File: config.mk
export PLATFORM = ihp-sg13g2
export DESIGN_NAME = monitoramento_pressao_histerese
export DESIGN_NICKNAME = d
export VERILOG_FILES = /design/src/rtl/monitoramento_pressao_histerese_pkg.sv /design/src/rtl/monitoramento_pressao_histerese_contador_confirmacao.sv /design/src/rtl/monitoramento_pressao_histerese.sv
export SDC_FILE = /design/constraint.sdc
export NUM_CORES = 1
export LEC_CHECK = 0
export BUFFER_PORTS_ARGS = -buffer_cell sg13g2_buf_1
export CORE_AREA = 18 18 81 84
export DETAILED_ROUTE_END_ITERATION = 10
export DIE_AREA = 0 0 99 102
export GPL_TIMING_DRIVEN = 0
export PLACE_DENSITY = 0.39
export SYNTH_ARGS = -nofsm -noshare
export SYNTH_HDL_FRONTEND = slang
export SYNTH_SLANG_ARGS = --single-unit
File: constraint.sdc
create_clock -name clk -period 3.13 [get_ports clk]
set_input_delay 0.313 -clock clk [delete_from_list [all_inputs] [get_ports clk]]
set_output_delay 0.313 -clock clk [all_outputs]
set_load 0.01 [all_outputs]
File: src/rtl/monitoramento_pressao_histerese_pkg.sv
// Shared types for the pressure hysteresis monitor: FSM state enum and alert codes.
package monitoramento_pkg;

   localparam logic [1:0] ALERTA_NORMAL = 2'b00;
   localparam logic [1:0] ALERTA_BAIXO  = 2'b01;
   localparam logic [1:0] ALERTA_ALTO   = 2'b10;

   // State encoding equals the alert code so alerta is the state register itself.
   typedef enum logic [1:0] {
      NORMAL = ALERTA_NORMAL,
      BAIXO  = ALERTA_BAIXO,
      ALTO   = ALERTA_ALTO
   } estado_t;

endpackage

File: src/rtl/monitoramento_pressao_histerese_contador_confirmacao.sv
// Confirmation streak tracker: remembers the candidate class and counts
// consecutive valid samples agreeing with it. confirmado is combinational so
// the FSM changes state on the same edge that registers the final sample.
module contador_confirmacao
   import monitoramento_pkg::*;
#(
   parameter int CONFIRMA = 3
) (
   input  logic    clk,
   input  logic    rst_n,
   input  logic    amostra_valida,
   input  estado_t estado,
   input  estado_t alvo,
   output logic    confirmado
);

   localparam int W = $clog2(CONFIRMA + 1);
   localparam logic [W:0] ALVO_CNT = (W + 1)'(CONFIRMA);

   logic [W-1:0] cnt_q, cnt_d;
   logic [W:0]   cnt_mais;
   estado_t      cand_q, cand_d;

   // Next candidate/count; a confirmed change clears both so the new state starts fresh.
   always_comb begin
      cnt_d      = cnt_q;
      cand_d     = cand_q;
      confirmado = 1'b0;
      cnt_mais   = {1'b0, cnt_q} + (W + 1)'(1);
      if (amostra_valida) begin
         if (alvo == estado) begin
            cnt_d = '0;
         end else if (alvo == cand_q) begin
            // Reaching CONFIRMA always confirms and clears, which also bounds the count.
            if (cnt_mais >= ALVO_CNT) confirmado = 1'b1;
            else                      cnt_d = cnt_mais[W-1:0];
         end else begin
            cand_d = alvo;
            if (CONFIRMA == 1) confirmado = 1'b1;
            else               cnt_d = W'(1);
         end
         if (confirmado) begin
            cnt_d  = '0;
            cand_d = NORMAL;
         end
      end
   end

   // Streak registers.
   always_ff @(posedge clk or negedge rst_n) begin
      if (!rst_n) begin
         cnt_q  <= '0;
         cand_q <= NORMAL;
      end else begin
         cnt_q  <= cnt_d;
         cand_q <= cand_d;
      end
   end

endmodule

File: src/rtl/monitoramento_pressao_histerese.sv
// Pressure monitor with hysteresis, confirmation streak and sticky alarm.
// Optional build macro MONITORAMENTO_CONTADOR_EVENTOS_EN adds the 16-bit
// saturating 'eventos' counter of alarm entries.
//
// state  | meaning
// NORMAL | pressure within limits, alerta=00
// BAIXO  | confirmed low pressure, alerta=01
// ALTO   | confirmed high pressure, alerta=10
module monitoramento_pressao_histerese
   import monitoramento_pkg::*;
#(
   parameter int           N            = 8,
   parameter logic [N-1:0] LIMITE_BAIXO = N'(50),
   parameter logic [N-1:0] LIMITE_ALTO  = N'(150),
   parameter logic [N-1:0] HISTERESE    = N'(5),
   parameter int           CONFIRMA     = 3
) (
   input  logic         clk,
   input  logic         rst_n,
   input  logic         amostra_valida,
   input  logic [N-1:0] pressao,
   input  logic         reconhece,
   output logic [1:0]   alerta,
   output logic         alarme_travado
`ifdef MONITORAMENTO_CONTADOR_EVENTOS_EN
   ,
   output logic [15:0]  eventos
`endif
);

   localparam logic [N-1:0] SAIDA_BAIXO = LIMITE_BAIXO + HISTERESE;
   localparam logic [N-1:0] SAIDA_ALTO  = LIMITE_ALTO - HISTERESE;

   // Reject threshold sets whose hysteresis bands would wrap or overlap.
   if (CONFIRMA < 1 ||
       int'(HISTERESE) > int'(LIMITE_ALTO) ||
       int'(LIMITE_BAIXO) + int'(HISTERESE) > (2 ** N) - 1 ||
       int'(LIMITE_BAIXO) + int'(HISTERESE) > int'(LIMITE_ALTO) - int'(HISTERESE)) begin : g_param_erro
      $error("monitoramento_pressao_histerese: invalid thresholds/hysteresis/CONFIRMA");
   end

   estado_t estado_q, estado_d, alvo;
   logic    confirmado, entrada;
   logic    travado_q, travado_d;

   contador_confirmacao #(.CONFIRMA(CONFIRMA)) u_confirma (
      .clk            (clk),
      .rst_n          (rst_n),
      .amostra_valida (amostra_valida),
      .estado         (estado_q),
      .alvo           (alvo),
      .confirmado     (confirmado)
   );

   // Target class for this sample; exit thresholds are widened by the hysteresis band.
   always_comb begin
      alvo = estado_q;
      unique case (estado_q)
         NORMAL: begin
            if (pressao >= LIMITE_ALTO)       alvo = ALTO;
            else if (pressao < LIMITE_BAIXO)  alvo = BAIXO;
            else                              alvo = NORMAL;
         end
         ALTO: begin
            if (pressao < LIMITE_BAIXO)       alvo = BAIXO;
            else if (pressao < SAIDA_ALTO)    alvo = NORMAL;
            else                              alvo = ALTO;
         end
         BAIXO: begin
            if (pressao >= LIMITE_ALTO)       alvo = ALTO;
            else if (pressao >= SAIDA_BAIXO)  alvo = NORMAL;
            else                              alvo = BAIXO;
         end
         default: alvo = NORMAL;
      endcase
   end

   // Next state and sticky flag; a new alarm entry beats a simultaneous acknowledge.
   always_comb begin
      estado_d  = estado_q;
      travado_d = travado_q;
      entrada   = 1'b0;
      if (confirmado) begin
         estado_d = alvo;
         entrada  = (alvo != NORMAL);
      end
      if (reconhece && estado_q == NORMAL) travado_d = 1'b0;
      if (entrada)                         travado_d = 1'b1;
   end

   // State and latch registers.
   always_ff @(posedge clk or negedge rst_n) begin
      if (!rst_n) begin
         estado_q  <= NORMAL;
         travado_q <= 1'b0;
      end else begin
         estado_q  <= estado_d;
         travado_q <= travado_d;
      end
   end

   assign alerta         = estado_q;
   assign alarme_travado = travado_q;

`ifdef MONITORAMENTO_CONTADOR_EVENTOS_EN
   logic [15:0] eventos_q, eventos_d;

   // Saturating count of alarm entries; acknowledge does not touch it.
   always_comb begin
      eventos_d = eventos_q;
      if (entrada && eventos_q != 16'hFFFF) eventos_d = eventos_q + 16'd1;
   end

   // Event counter register.
   always_ff @(posedge clk or negedge rst_n) begin
      if (!rst_n) eventos_q <= 16'd0;
      else        eventos_q <= eventos_d;
   end

   assign eventos = eventos_q;
`endif

endmodule

==> flow_summary.json, run 1 <==
{
  "power-per-cell-area_nw_per_um2": 329.6,
  "first_global_vias": 588,
  "num_antenna_cells": 0,
  "netlist_area_sq_um": 943.5,
  "worstPathRequired_ns": 3.16,
  "metal4RoutedLength_um": 5,
  "max_stage_delay_ns": 0.36,
  "cts.root.buffer_cell": "sg13g2_buf_2",
  "worst_path_dominant_cell_family": "compound AO/OA/AOI/OAI gates",
  "ir_worst_vdd_v": 0.001482,
  "die_w_um": 99,
  "number_of_max_fanout_violations_in_the_final_report": 0,
  "cp_num_buf_inv": 1,
  "outcome": "completed",
  "die_span_y_um": 102,
  "synthCells": 66,
  "transition_time_at_the_pin_with_the_least_slew_margin_ns": 0.3870,
  "synth_compound_area_share_pct": 24.61,
  "timing.critical_path.fanout_max": 8,
  "endpoint_kind": "flip-flop",
  "ctsResizeCount": 0,
  "final-setup-viol-count": 0,
  "synth.top_cells.by_area": "sg13g2_dfrbpq_1 36%, sg13g2_o21ai_1 9.6%, sg13g2_a21o_1 6.7%",
  "first_iter_violations": 25,
  "cts.path.max_buffers": 2,
  "setup-tns-final_ns": 0,
  "power_mw": 0.3600,
  "arrival_time_of_data_at_the_critical_path_endpoint_ns": 1.79,
  "num_vias": 505,
  "cts_sinks": 7,
  "postRouteAntennaNets": 0,
  "cap_violations": 0,
  "slew_headroom_pct": 84.57,
  "die_area_sq_um": 10100,
  "wl_metal2_um": 1111,
  "slew_viol_final": 0,
  "synthDominantCellAreaShare_pct": 36.35,
  "crit_path_cell_trace": "buf_1, nor2_2, a21oi_1, a221oi_1, xnor2_1, nand4_1, mux2_1",
  "postSynthAreaPerCell_sq_um": 14.30,
  "grt_pass1_wl_um": 3297,
  "boundaryPins": 15,
  "cts_setup_buffers": 0,
  "globalRouteTotalUtil_pct": 3.004,
  "route.final.wire_length_um": 1948,
  "area_growth_pct": 15.77,
  "cts_buffers": 3,
  "detailroute.wirelength.metal3_um": 831,
  "synth_xor_xnor_area_share_pct": 3.077,
  "cts_tree": "done",
  "iteration_count_of_the_initial_detailed_routing_pass": 2,
  "detailed_place.area_sq_um": 1060,
  "ys_seq_elements": 7,
  "post_dp_hpwl_um": 1643,
  "synth-simple-area-share_pct": 30.39,
  "grt_setup_unrepaired": "no",
  "num-nets-final": 99,
  "clk_transition_reported_paths_ns": 0.04,
  "drive_gt1_share_pct": 8.140,
  "placement.io_buffers": 14,
  "yosys_warnings": 1,
  "skew_ns": 0.005498,
  "rows": 17,
  "final_cell_area_sq_um": 1092,
  "ctsHoldBuffers": 0,
  "leakage_nw": 183.0,
  "slowest_stage": "sg13g2_a221oi_1",
  "postSynthNetCount": 78,
  "holdCritPathClass": "flip-flop to flip-flop",
  "number_of_antenna_violations_at_the_first_check_in_global_routing": 0,
  "holdWs_ns": 0.3031,
  "synth_comb_area_leader": "simple AND/OR/NAND/NOR gates",
  "routabilityCongestion": 0.4508,
  "floorplan.tapcells": 0,
  "worstSkewPairLatency_ns": 0.15,
  "min_period_over_period_pct": 56.26,
  "synth-seq-area-share_pct": 36.35,
  "synth_mux_area_share_pct": 3.846,
  "grt_max_degree": 9,
  "wl_per_cell_um": 22.65,
  "initial_core_utilization_pct": 23.53,
  "synth.largest_area_cell": "sg13g2_dfrbpq_1",
  "synth_cell_types": 22,
  "core_area_sq_um": 4010,
  "grt-ovfl-total": 0,
  "critical_path_class": "flip-flop to flip-flop",
  "via_per_inst": 5.872,
  "critical_path.startpoint_type": "flip-flop",
  "drt_drc_violations_left": 0,
  "hold_viol": 0,
  "htree_levels": 1,
  "maxClockFrequency_mhz": 567.9,
  "timing.final.crit_period_ns": 1.761
}
## cells in the final DEF, fill, tap and decap left out, drive strengths merged, types with 4 or more instances in the layout
cell type,n
nand4,4
inv,4
a21o,5
nand2,4
o21ai,10
dfrbpq,7
nor2,5
nor2b,4
or2,4
buf,19
nand3,4
## synth_stat cells (all sizes together)
| cell | instances |
|---|---|
| inv | 3 |
| dfrbpq | 7 |
| nand3 | 4 |
| a21o | 5 |
| o21ai | 10 |
| or2 | 4 |
| and2 | 3 |
| nor2 | 5 |
| nand2 | 4 |
| nand2b | 1 |
| nand4 | 4 |
| a21oi | 2 |
| a221oi | 3 |
| a22oi | 1 |
| xnor2 | 2 |
| nor2b | 4 |
| mux2 | 2 |
| nor3 | 1 |
| nor4 | 1 |
## worst register-to-register path, stage delays in order (launching register included)
cell	delay, ns
sg13g2_dfrbpq_1	0.18
sg13g2_buf_1	0.15
sg13g2_nor2_2	0.08
sg13g2_a21oi_1	0.07
sg13g2_a221oi_1	0.36
sg13g2_xnor2_1	0.34
sg13g2_nand4_1	0.28
sg13g2_mux2_1	0.18
## layer usage
layer	vias to the layer above	GRT usage, %	share of wire [%]
Metal1	287	-	-
Metal2	216	7.052	57
Metal3	2	5.128	43
Metal4	0	0	0.26
Metal5	-	0	0
## sequential cells by signal, indices dropped and copies added, names as in the netlist
| register | flops |
|---|---|
| alarme_travado | 1 |
| u_confirma.cand_q | 2 |
| u_confirma.cnt_q | 2 |
| alerta | 2 |
## final timing paths
kind | startpoint | endpoint | slack (ns) | cells after the start
setup / recovery | alerta[1] | alerta[0] | 1.37 | 7
hold / removal | alarme_travado | alarme_travado | 0.30 | 2
setup reg to reg | alerta[1] | alerta[0] | 1.37 | 7
hold reg to reg | alarme_travado | alarme_travado | 0.30 | 2
max in group asynchronous | rst_n | alerta[1] | 2.61 | 1
min in group asynchronous | rst_n | u_confirma.cand_q[0] | 0.49 | 1
## stage by stage
| step | utilization [%] | setup slack (ns) | std cells |
|---|---|---|---|
| 5_1_grt | 27.24 | 1.152 | 86 |
| 2_1_floorplan | - | 1.657 | 66 |
| 3_5_place_dp | 26.43 | 1.290 | 82 |
| 4_1_cts | 27.24 | 1.366 | 86 |
| 3_3_place_gp | 26.06 | 1.284 | 80 |
| 6_report | 27.24 | 1.369 | 86 |
## where the power goes
part / internal [mW] / switching [mW]
Clock: 0.0198 / 0.0194
Sequential: 0.172 / 0.0145
Combinational: 0.0587 / 0.0753
## layout make-up
cell class / instances / area [sq um]
Clock inverter: 1 / 5.443
Fill cell: 294 / 2918
Inverter: 3 / 16.33
Multi-Input combinational cell: 56 / 584.2
Sequential cell: 7 / 342.9
Timing Repair Buffer: 16 / 116.1
Clock buffer: 3 / 27.22
## cell families (layout without fill, tap and decap cells)
logic type | Yosys count | count (layout)
multiplexers | 2 | 2
buffers and inverters | 3 | 23
AO/OA/AOI/OAI | 21 | 21
AND/OR/NAND/NOR | 31 | 31
XOR/XNOR | 2 | 2
flip-flops | 7 | 7
Note: power is estimated with default switching activity, not from simulation.
==> run 2, diff against run 1 <==
clock period = 1.7 ns   (was 3.13 ns; I/O delays follow)
==> run 2 against run 1 <==
  * Final area up 3.5%
  * Wire length increased by 4.4%
  * Non-clock buffer count up 5
  * Register-to-register slack got worse by 1.2 ns
  * Core utilization increased by 0.95 points
  * Cell count is 5.8% higher
  * Power increased by 89%
  * Critical path depth unchanged
  * Die area is the same
==> flow_summary.json, run 2 (synthesized netlist as in run 1, its figures left out) <==
{
  "num_antenna_cells": 0,
  "num_vias": 527,
  "number_of_max_fanout_violations_in_the_final_report": 0,
  "route.final.wire_length_um": 2034,
  "globalRoute.busiestLayer": "Metal2",
  "crit_path_cell_trace": "buf_1, nor2_2, a21o_1, a221oi_1, or2_1, nand4_1, mux2_1",
  "layout_commonest_cell": "sg13g2_buf_1",
  "initial_core_utilization_pct": 23.53,
  "maxClockFrequency_mhz": 663.3,
  "placement.io_buffers": 14,
  "slew_headroom_pct": 87.37,
  "setup-tns-final_ns": 0,
  "die_area_sq_um": 10100,
  "number_of_antenna_violations_at_the_first_check_in_global_routing": 0,
  "grt_pass1_wl_um": 3362,
  "power-per-cell-area_nw_per_um2": 602.7,
  "critical_path.startpoint_type": "flip-flop",
  "arrival_time_of_data_at_the_critical_path_endpoint_ns": 1.54,
  "wl_per_cell_um": 22.35,
  "worstSkewPairLatency_ns": 0.15,
  "cts.path.max_buffers": 2,
  "floorplan.tapcells": 0,
  "drive_gt1_share_pct": 8.791,
  "rows": 17,
  "iteration_count_of_the_initial_detailed_routing_pass": 4,
  "skew_ns": 0.005096,
  "htree_levels": 1,
  "worstPathRequired_ns": 1.73,
  "grt_use_metal3_pct": 5.128,
  "post_dp_hpwl_um": 1643,
  "first_global_vias": 592,
  "num-fill-cells": 292,
  "holdCritPathClass": "input pin to flip-flop",
  "min_period_over_period_pct": 88.69,
  "timing.final.crit_period_ns": 1.508,
  "cts_buffers": 3,
  "core_area_sq_um": 4010,
  "cts_tree": "done",
  "ir_worst_vdd_v": 0.002806,
  "transition_time_at_the_pin_with_the_least_slew_margin_ns": 0.3166,
  "grt_util_metal4_pct": 0,
  "first_iter_violations": 12,
  "global_route.usage.metal2_pct": 7.287,
  "num-nets-final": 104,
  "final-seq-area_sq_um": 342.9,
  "max_stage_delay_ns": 0.28,
  "layout_common_cells": "20 x sg13g2_buf_1, 10 x sg13g2_o21ai_1, 7 x sg13g2_dfrbpq_1",
  "final-setup-viol-count": 0,
  "via_per_inst": 5.791,
  "grt_max_degree": 9,
  "clk_transition_reported_paths_ns": 0.05,
  "outcome": "completed",
  "cts_sinks": 7,
  "final_core_utilization_pct": 28.19,
  "cap_violations": 0,
  "leakage_nw": 180.9,
  "grt-ovfl-total": 0,
  "die_span_y_um": 102,
  "timing.critical_path.fanout_max": 8,
  "globalRouteTotalUtil_pct": 3.056,
  "routabilityCongestion": 0.4508,
  "slowest_stage": "sg13g2_a221oi_1",
  "grt_setup_unrepaired": "no",
  "endpoint_kind": "flip-flop",
  "cts.root.buffer_cell": "sg13g2_buf_2",
  "drt_drc_violations_left": 0,
  "detailed_place.area_sq_um": 1060,
  "final_cell_area_sq_um": 1130,
  "multi_input_comb_area_sq_um": 584.2,
  "postRouteAntennaNets": 0,
  "critical_path_class": "flip-flop to flip-flop",
  "boundaryPins": 15,
  "area_growth_pct": 19.81,
  "die_w_um": 99,
  "slew_viol_final": 0,
  "hold_viol": 0,
  "ctsResizeCount": 0
}
==> run 2: stage by stage <==
step | power [mW] | setup WS, ns | instances | hold slack [ns]
detailed placement | 0.5961 | -0.04530 | 82 | 0.2943
floorplan | 0.5194 | 0.2892 | 66 | 0.2438
finish | 0.6812 | 0.1924 | 91 | 0.2264
global placement | 0.5830 | -0.003339 | 80 | 0.2917
global route | 0.7345 | 0.04083 | 91 | 0.2462
CTS | 0.6759 | 0.004161 | 87 | 0.2327
==> run 2: where the power goes <==
part	total, mW	internal (mW)	switching (mW)
clock network	0.0723	0.0365	0.0356
logic	0.265	0.118	0.147
registers	0.344	0.317	0.0272
==> run 2: final timing paths <==
path                           startpoint                    to  slack, ns  cells past startpoint
max                             alerta[1]             alerta[1]       0.19                      7
min                        amostra_valida   u_confirma.cnt_q[1]       0.23                      2
max reg2reg                     alerta[1]             alerta[1]       0.19                      7
min reg2reg                alarme_travado        alarme_travado       0.30                      2
max in group asynchronous           rst_n             alerta[1]       1.32                      1
min in group asynchronous           rst_n  u_confirma.cand_q[0]       0.35                      1
==> run 2: area by class of cell <==
type / instances / area share [%]
flip-flops and latches: 7 / 30.34
clock inverters: 1 / 0.4815
repair buffers: 21 / 13.64
multi-input cells: 56 / 51.69
inverters: 3 / 1.445
clock buffers: 3 / 2.408
==> run 2: timing repair <==
action	in CTS	in global routing
setup endpoints to repair	3	7
hold endpoints to repair	0	0
pin swaps	1	2
hold buffers	0	0
setup buffers	1	4
==> run 2: critical path: cells and delay by family, from the launching register on <==
kind / cells / cell delay (ns)
AO/OA/AOI/OAI: 2 / 0.40
buffers and inverters: 1 / 0.17
flip-flops: 1 / 0.19
multiplexers: 1 / 0.18
AND/OR/NAND/NOR: 3 / 0.46
==> run 2: per-layer routing <==
layer	vias to the layer above	wire length, um	part of all wire (%)
Metal2	228	1184	58
Metal3	2	842	41
Metal4	0	6	0.29
Metal5	-	0	0
Metal1	297	-	-
==> run 3, diff against run 2 <==
ABC_AREA = 1   (was default)
PLACE_DENSITY = 0.42   (was 0.39)
==> run 3 against run 2 <==
  * Fmax is 29% higher
  * Combinational power is 17% lower
  * Hold slack better by 0.017 ns
  * Sequential cell count stayed put
  * Sequential share of layout area is 1.5 points lower
  * Via count is 10% higher
  * Area after synthesis is 12% higher
  * Register-to-register slack better by 0.34 ns
  * Largest cell class unchanged
==> flow_summary.json, run 3 <==
{
  "via_per_inst": 5.179,
  "route.final.wire_length_um": 1941,
  "hold_viol": 0,
  "cap_violations": 0,
  "worstSkewPairLatency_ns": 0.16,
  "holdCritPathClass": "input pin to flip-flop",
  "area_growth_pct": 12.72,
  "layout_common_cells": "31 x sg13g2_nand2_1, 15 x sg13g2_inv_1, 14 x sg13g2_buf_1",
  "synthCells": 94,
  "synth_mux_area_share_pct": 0,
  "htree_levels": 1,
  "num-fill-cells": 298,
  "synth_xor_xnor_area_share_pct": 2.749,
  "ys.flop_type": "sg13g2_dfrbpq_1",
  "clk_transition_reported_paths_ns": 0.05,
  "final_core_utilization_pct": 29.68,
  "grt_pass1_wl_um": 3204,
  "cts_tree": "done",
  "synth-seq-area-share_pct": 32.47,
  "die_span_y_um": 102,
  "die_w_um": 99,
  "postSynthAreaPerCell_sq_um": 11.23,
  "wl_per_cell_um": 17.33,
  "die_area_sq_um": 10100,
  "cts_buffers": 3,
  "skew_ns": 0.006105,
  "iteration_count_of_the_initial_detailed_routing_pass": 4,
  "min_period_over_period_pct": 68.64,
  "drive_gt1_share_pct": 16.07,
  "number_of_max_fanout_violations_in_the_final_report": 0,
  "ir_worst_vdd_v": 0.003066,
  "layout_commonest_cell": "sg13g2_nand2_1",
  "cts_sinks": 7,
  "synthDominantCellAreaShare_pct": 32.47,
  "num_vias": 580,
  "number_of_antenna_violations_at_the_first_check_in_global_routing": 0,
  "multi_input_comb_area_sq_um": 622.3,
  "yosys_warnings": 1,
  "ctsResizeCount": 0,
  "timing.final.crit_period_ns": 1.167,
  "cts_setup_buffers": 0,
  "synth_compound_area_share_pct": 6.873,
  "grt_setup_unrepaired": "no",
  "slew_headroom_pct": 92.04,
  "routabilityCongestion": 0.4661,
  "critical_path.startpoint_type": "flip-flop",
  "outcome": "completed",
  "synth_comb_area_leader": "simple AND/OR/NAND/NOR gates",
  "critical_path_class": "flip-flop to flip-flop",
  "worstPathRequired_ns": 1.74,
  "cts.path.max_buffers": 2,
  "final-setup-viol-count": 0,
  "synth_most_common_cell": "sg13g2_nand2_1",
  "leakage_nw": 175.5,
  "final-seq-area_sq_um": 342.9,
  "post_dp_hpwl_um": 1623,
  "postSynthNetCount": 106,
  "synth.top_cells.by_area": "sg13g2_dfrbpq_1 32%, sg13g2_nand2_1 21%, sg13g2_nand2_2 10%",
  "maxClockFrequency_mhz": 857.0,
  "postRouteAntennaNets": 0,
  "num_antenna_cells": 0,
  "first_iter_violations": 25,
  "grt_max_degree": 8,
  "endpoint_kind": "flip-flop",
  "cts.root.buffer_cell": "sg13g2_buf_2",
  "grt-ovfl-total": 0,
  "setup-tns-final_ns": 0,
  "first_global_vias": 581,
  "initial_core_utilization_pct": 26.33,
  "slew_viol_final": 0,
  "num-nets-final": 125,
  "synth-simple-area-share_pct": 49.31,
  "synth.largest_area_cell": "sg13g2_dfrbpq_1",
  "synth_cell_types": 15,
  "ys_seq_elements": 7,
  "core_area_sq_um": 4010,
  "globalRouteTotalUtil_pct": 2.931,
  "power-per-cell-area_nw_per_um2": 528.0,
  "netlist_area_sq_um": 1056,
  "rows": 17,
  "ctsHoldBuffers": 0,
  "arrival_time_of_data_at_the_critical_path_endpoint_ns": 1.21,
  "ys_top_cells_by_count": "31 x sg13g2_nand2_1, 14 x sg13g2_inv_1, 10 x sg13g2_nand2_2",
  "drt_drc_violations_left": 0,
  "transition_time_at_the_pin_with_the_least_slew_margin_ns": 0.1997,
  "placement.io_buffers": 14,
  "floorplan.tapcells": 0,
  "timing.critical_path.fanout_max": 6,
  "boundaryPins": 15
}
## run 3: cell types whose count changed in the layout (fill, tap and decap cells not counted), sizes merged, moves of 5 or more
cell / change
buf: -7
inv: +13
a21o: -5
nand3: +5
nand2: +37
## run 3: area by class of cell
type                            count  share of cell area [%]
Clock buffer                        3                   2.287
Clock inverter                      1                  0.4573
Inverter                           16                   7.622
Multi-Input combinational cell     71                   52.29
Sequential cell                     7                   28.81
Timing Repair Buffer               14                   8.537
## run 3: per-layer routing
metal	part of all wire [%]	routed length, um	GRT usage (%)
Metal2	52	1014	6.958
Metal3	48	922	4.942
Metal4	0.15	3	0
Metal5	0	0	0
## run 3: kinds of logic (layout without fill, tap and decap cells)
kind of cell | Yosys count | count (layout)
and+or+nand+nor | 61 | 61
AOI/OAI and AO/OA | 8 | 8
buffers and inverters | 16 | 34
DFF | 7 | 7
xor gates and xnor gates | 2 | 2
## run 3: path summary, 6_finish.rpt
check | start | to | slack, ns | depth (start not counted)
hold reg to reg | alarme_travado | alarme_travado | 0.30 | 2
setup reg to reg | alerta[0] | alerta[0] | 0.53 | 10
setup / recovery | alerta[0] | alerta[0] | 0.53 | 10
min in group asynchronous | rst_n | u_confirma.cnt_q[0] | 0.34 | 1
max in group asynchronous | rst_n | alerta[1] | 1.33 | 1
hold / removal | amostra_valida | u_confirma.cnt_q[0] | 0.24 | 2
## run 3: per-stage QoR
| stage | hold slack [ns] | std cells | area [sq um] | worst slack [ns] | power (mW) |
|---|---|---|---|---|---|
| finish | 0.2436 | 112 | 1190 | 0.5332 | 0.6285 |
| detailed placement | 0.2853 | 108 | 1158 | 0.4217 | 0.5568 |
| global placement | 0.2908 | 108 | 1158 | 0.4184 | 0.5577 |
| floorplan | 0.2438 | 94 | 1056 | 0.6405 | 0.4976 |
| global route | 0.2570 | 112 | 1190 | 0.4212 | 0.6804 |
| CTS | 0.2462 | 112 | 1190 | 0.5322 | 0.6337 |
## run 3: worst max-delay path, cell delays in order (launching register included)
cell,delay [ns]
sg13g2_dfrbpq_1,0.22
sg13g2_inv_1,0.08
sg13g2_nor3_2,0.11
sg13g2_nand2_2,0.08
sg13g2_nand2_2,0.07
sg13g2_xnor2_1,0.12
sg13g2_nand2_2,0.09
sg13g2_nor2_2,0.12
sg13g2_nand2_2,0.07
sg13g2_nand2_1,0.04
sg13g2_nand2_1,0.05
## run 3: report_power, final
group	internal, mW	switching [mW]	total (mW)
Clock	0.0366	0.0407	0.0775
Combinational	0.0852	0.134	0.219
Sequential	0.299	0.0332	0.332
Total	0.421	0.208	0.628
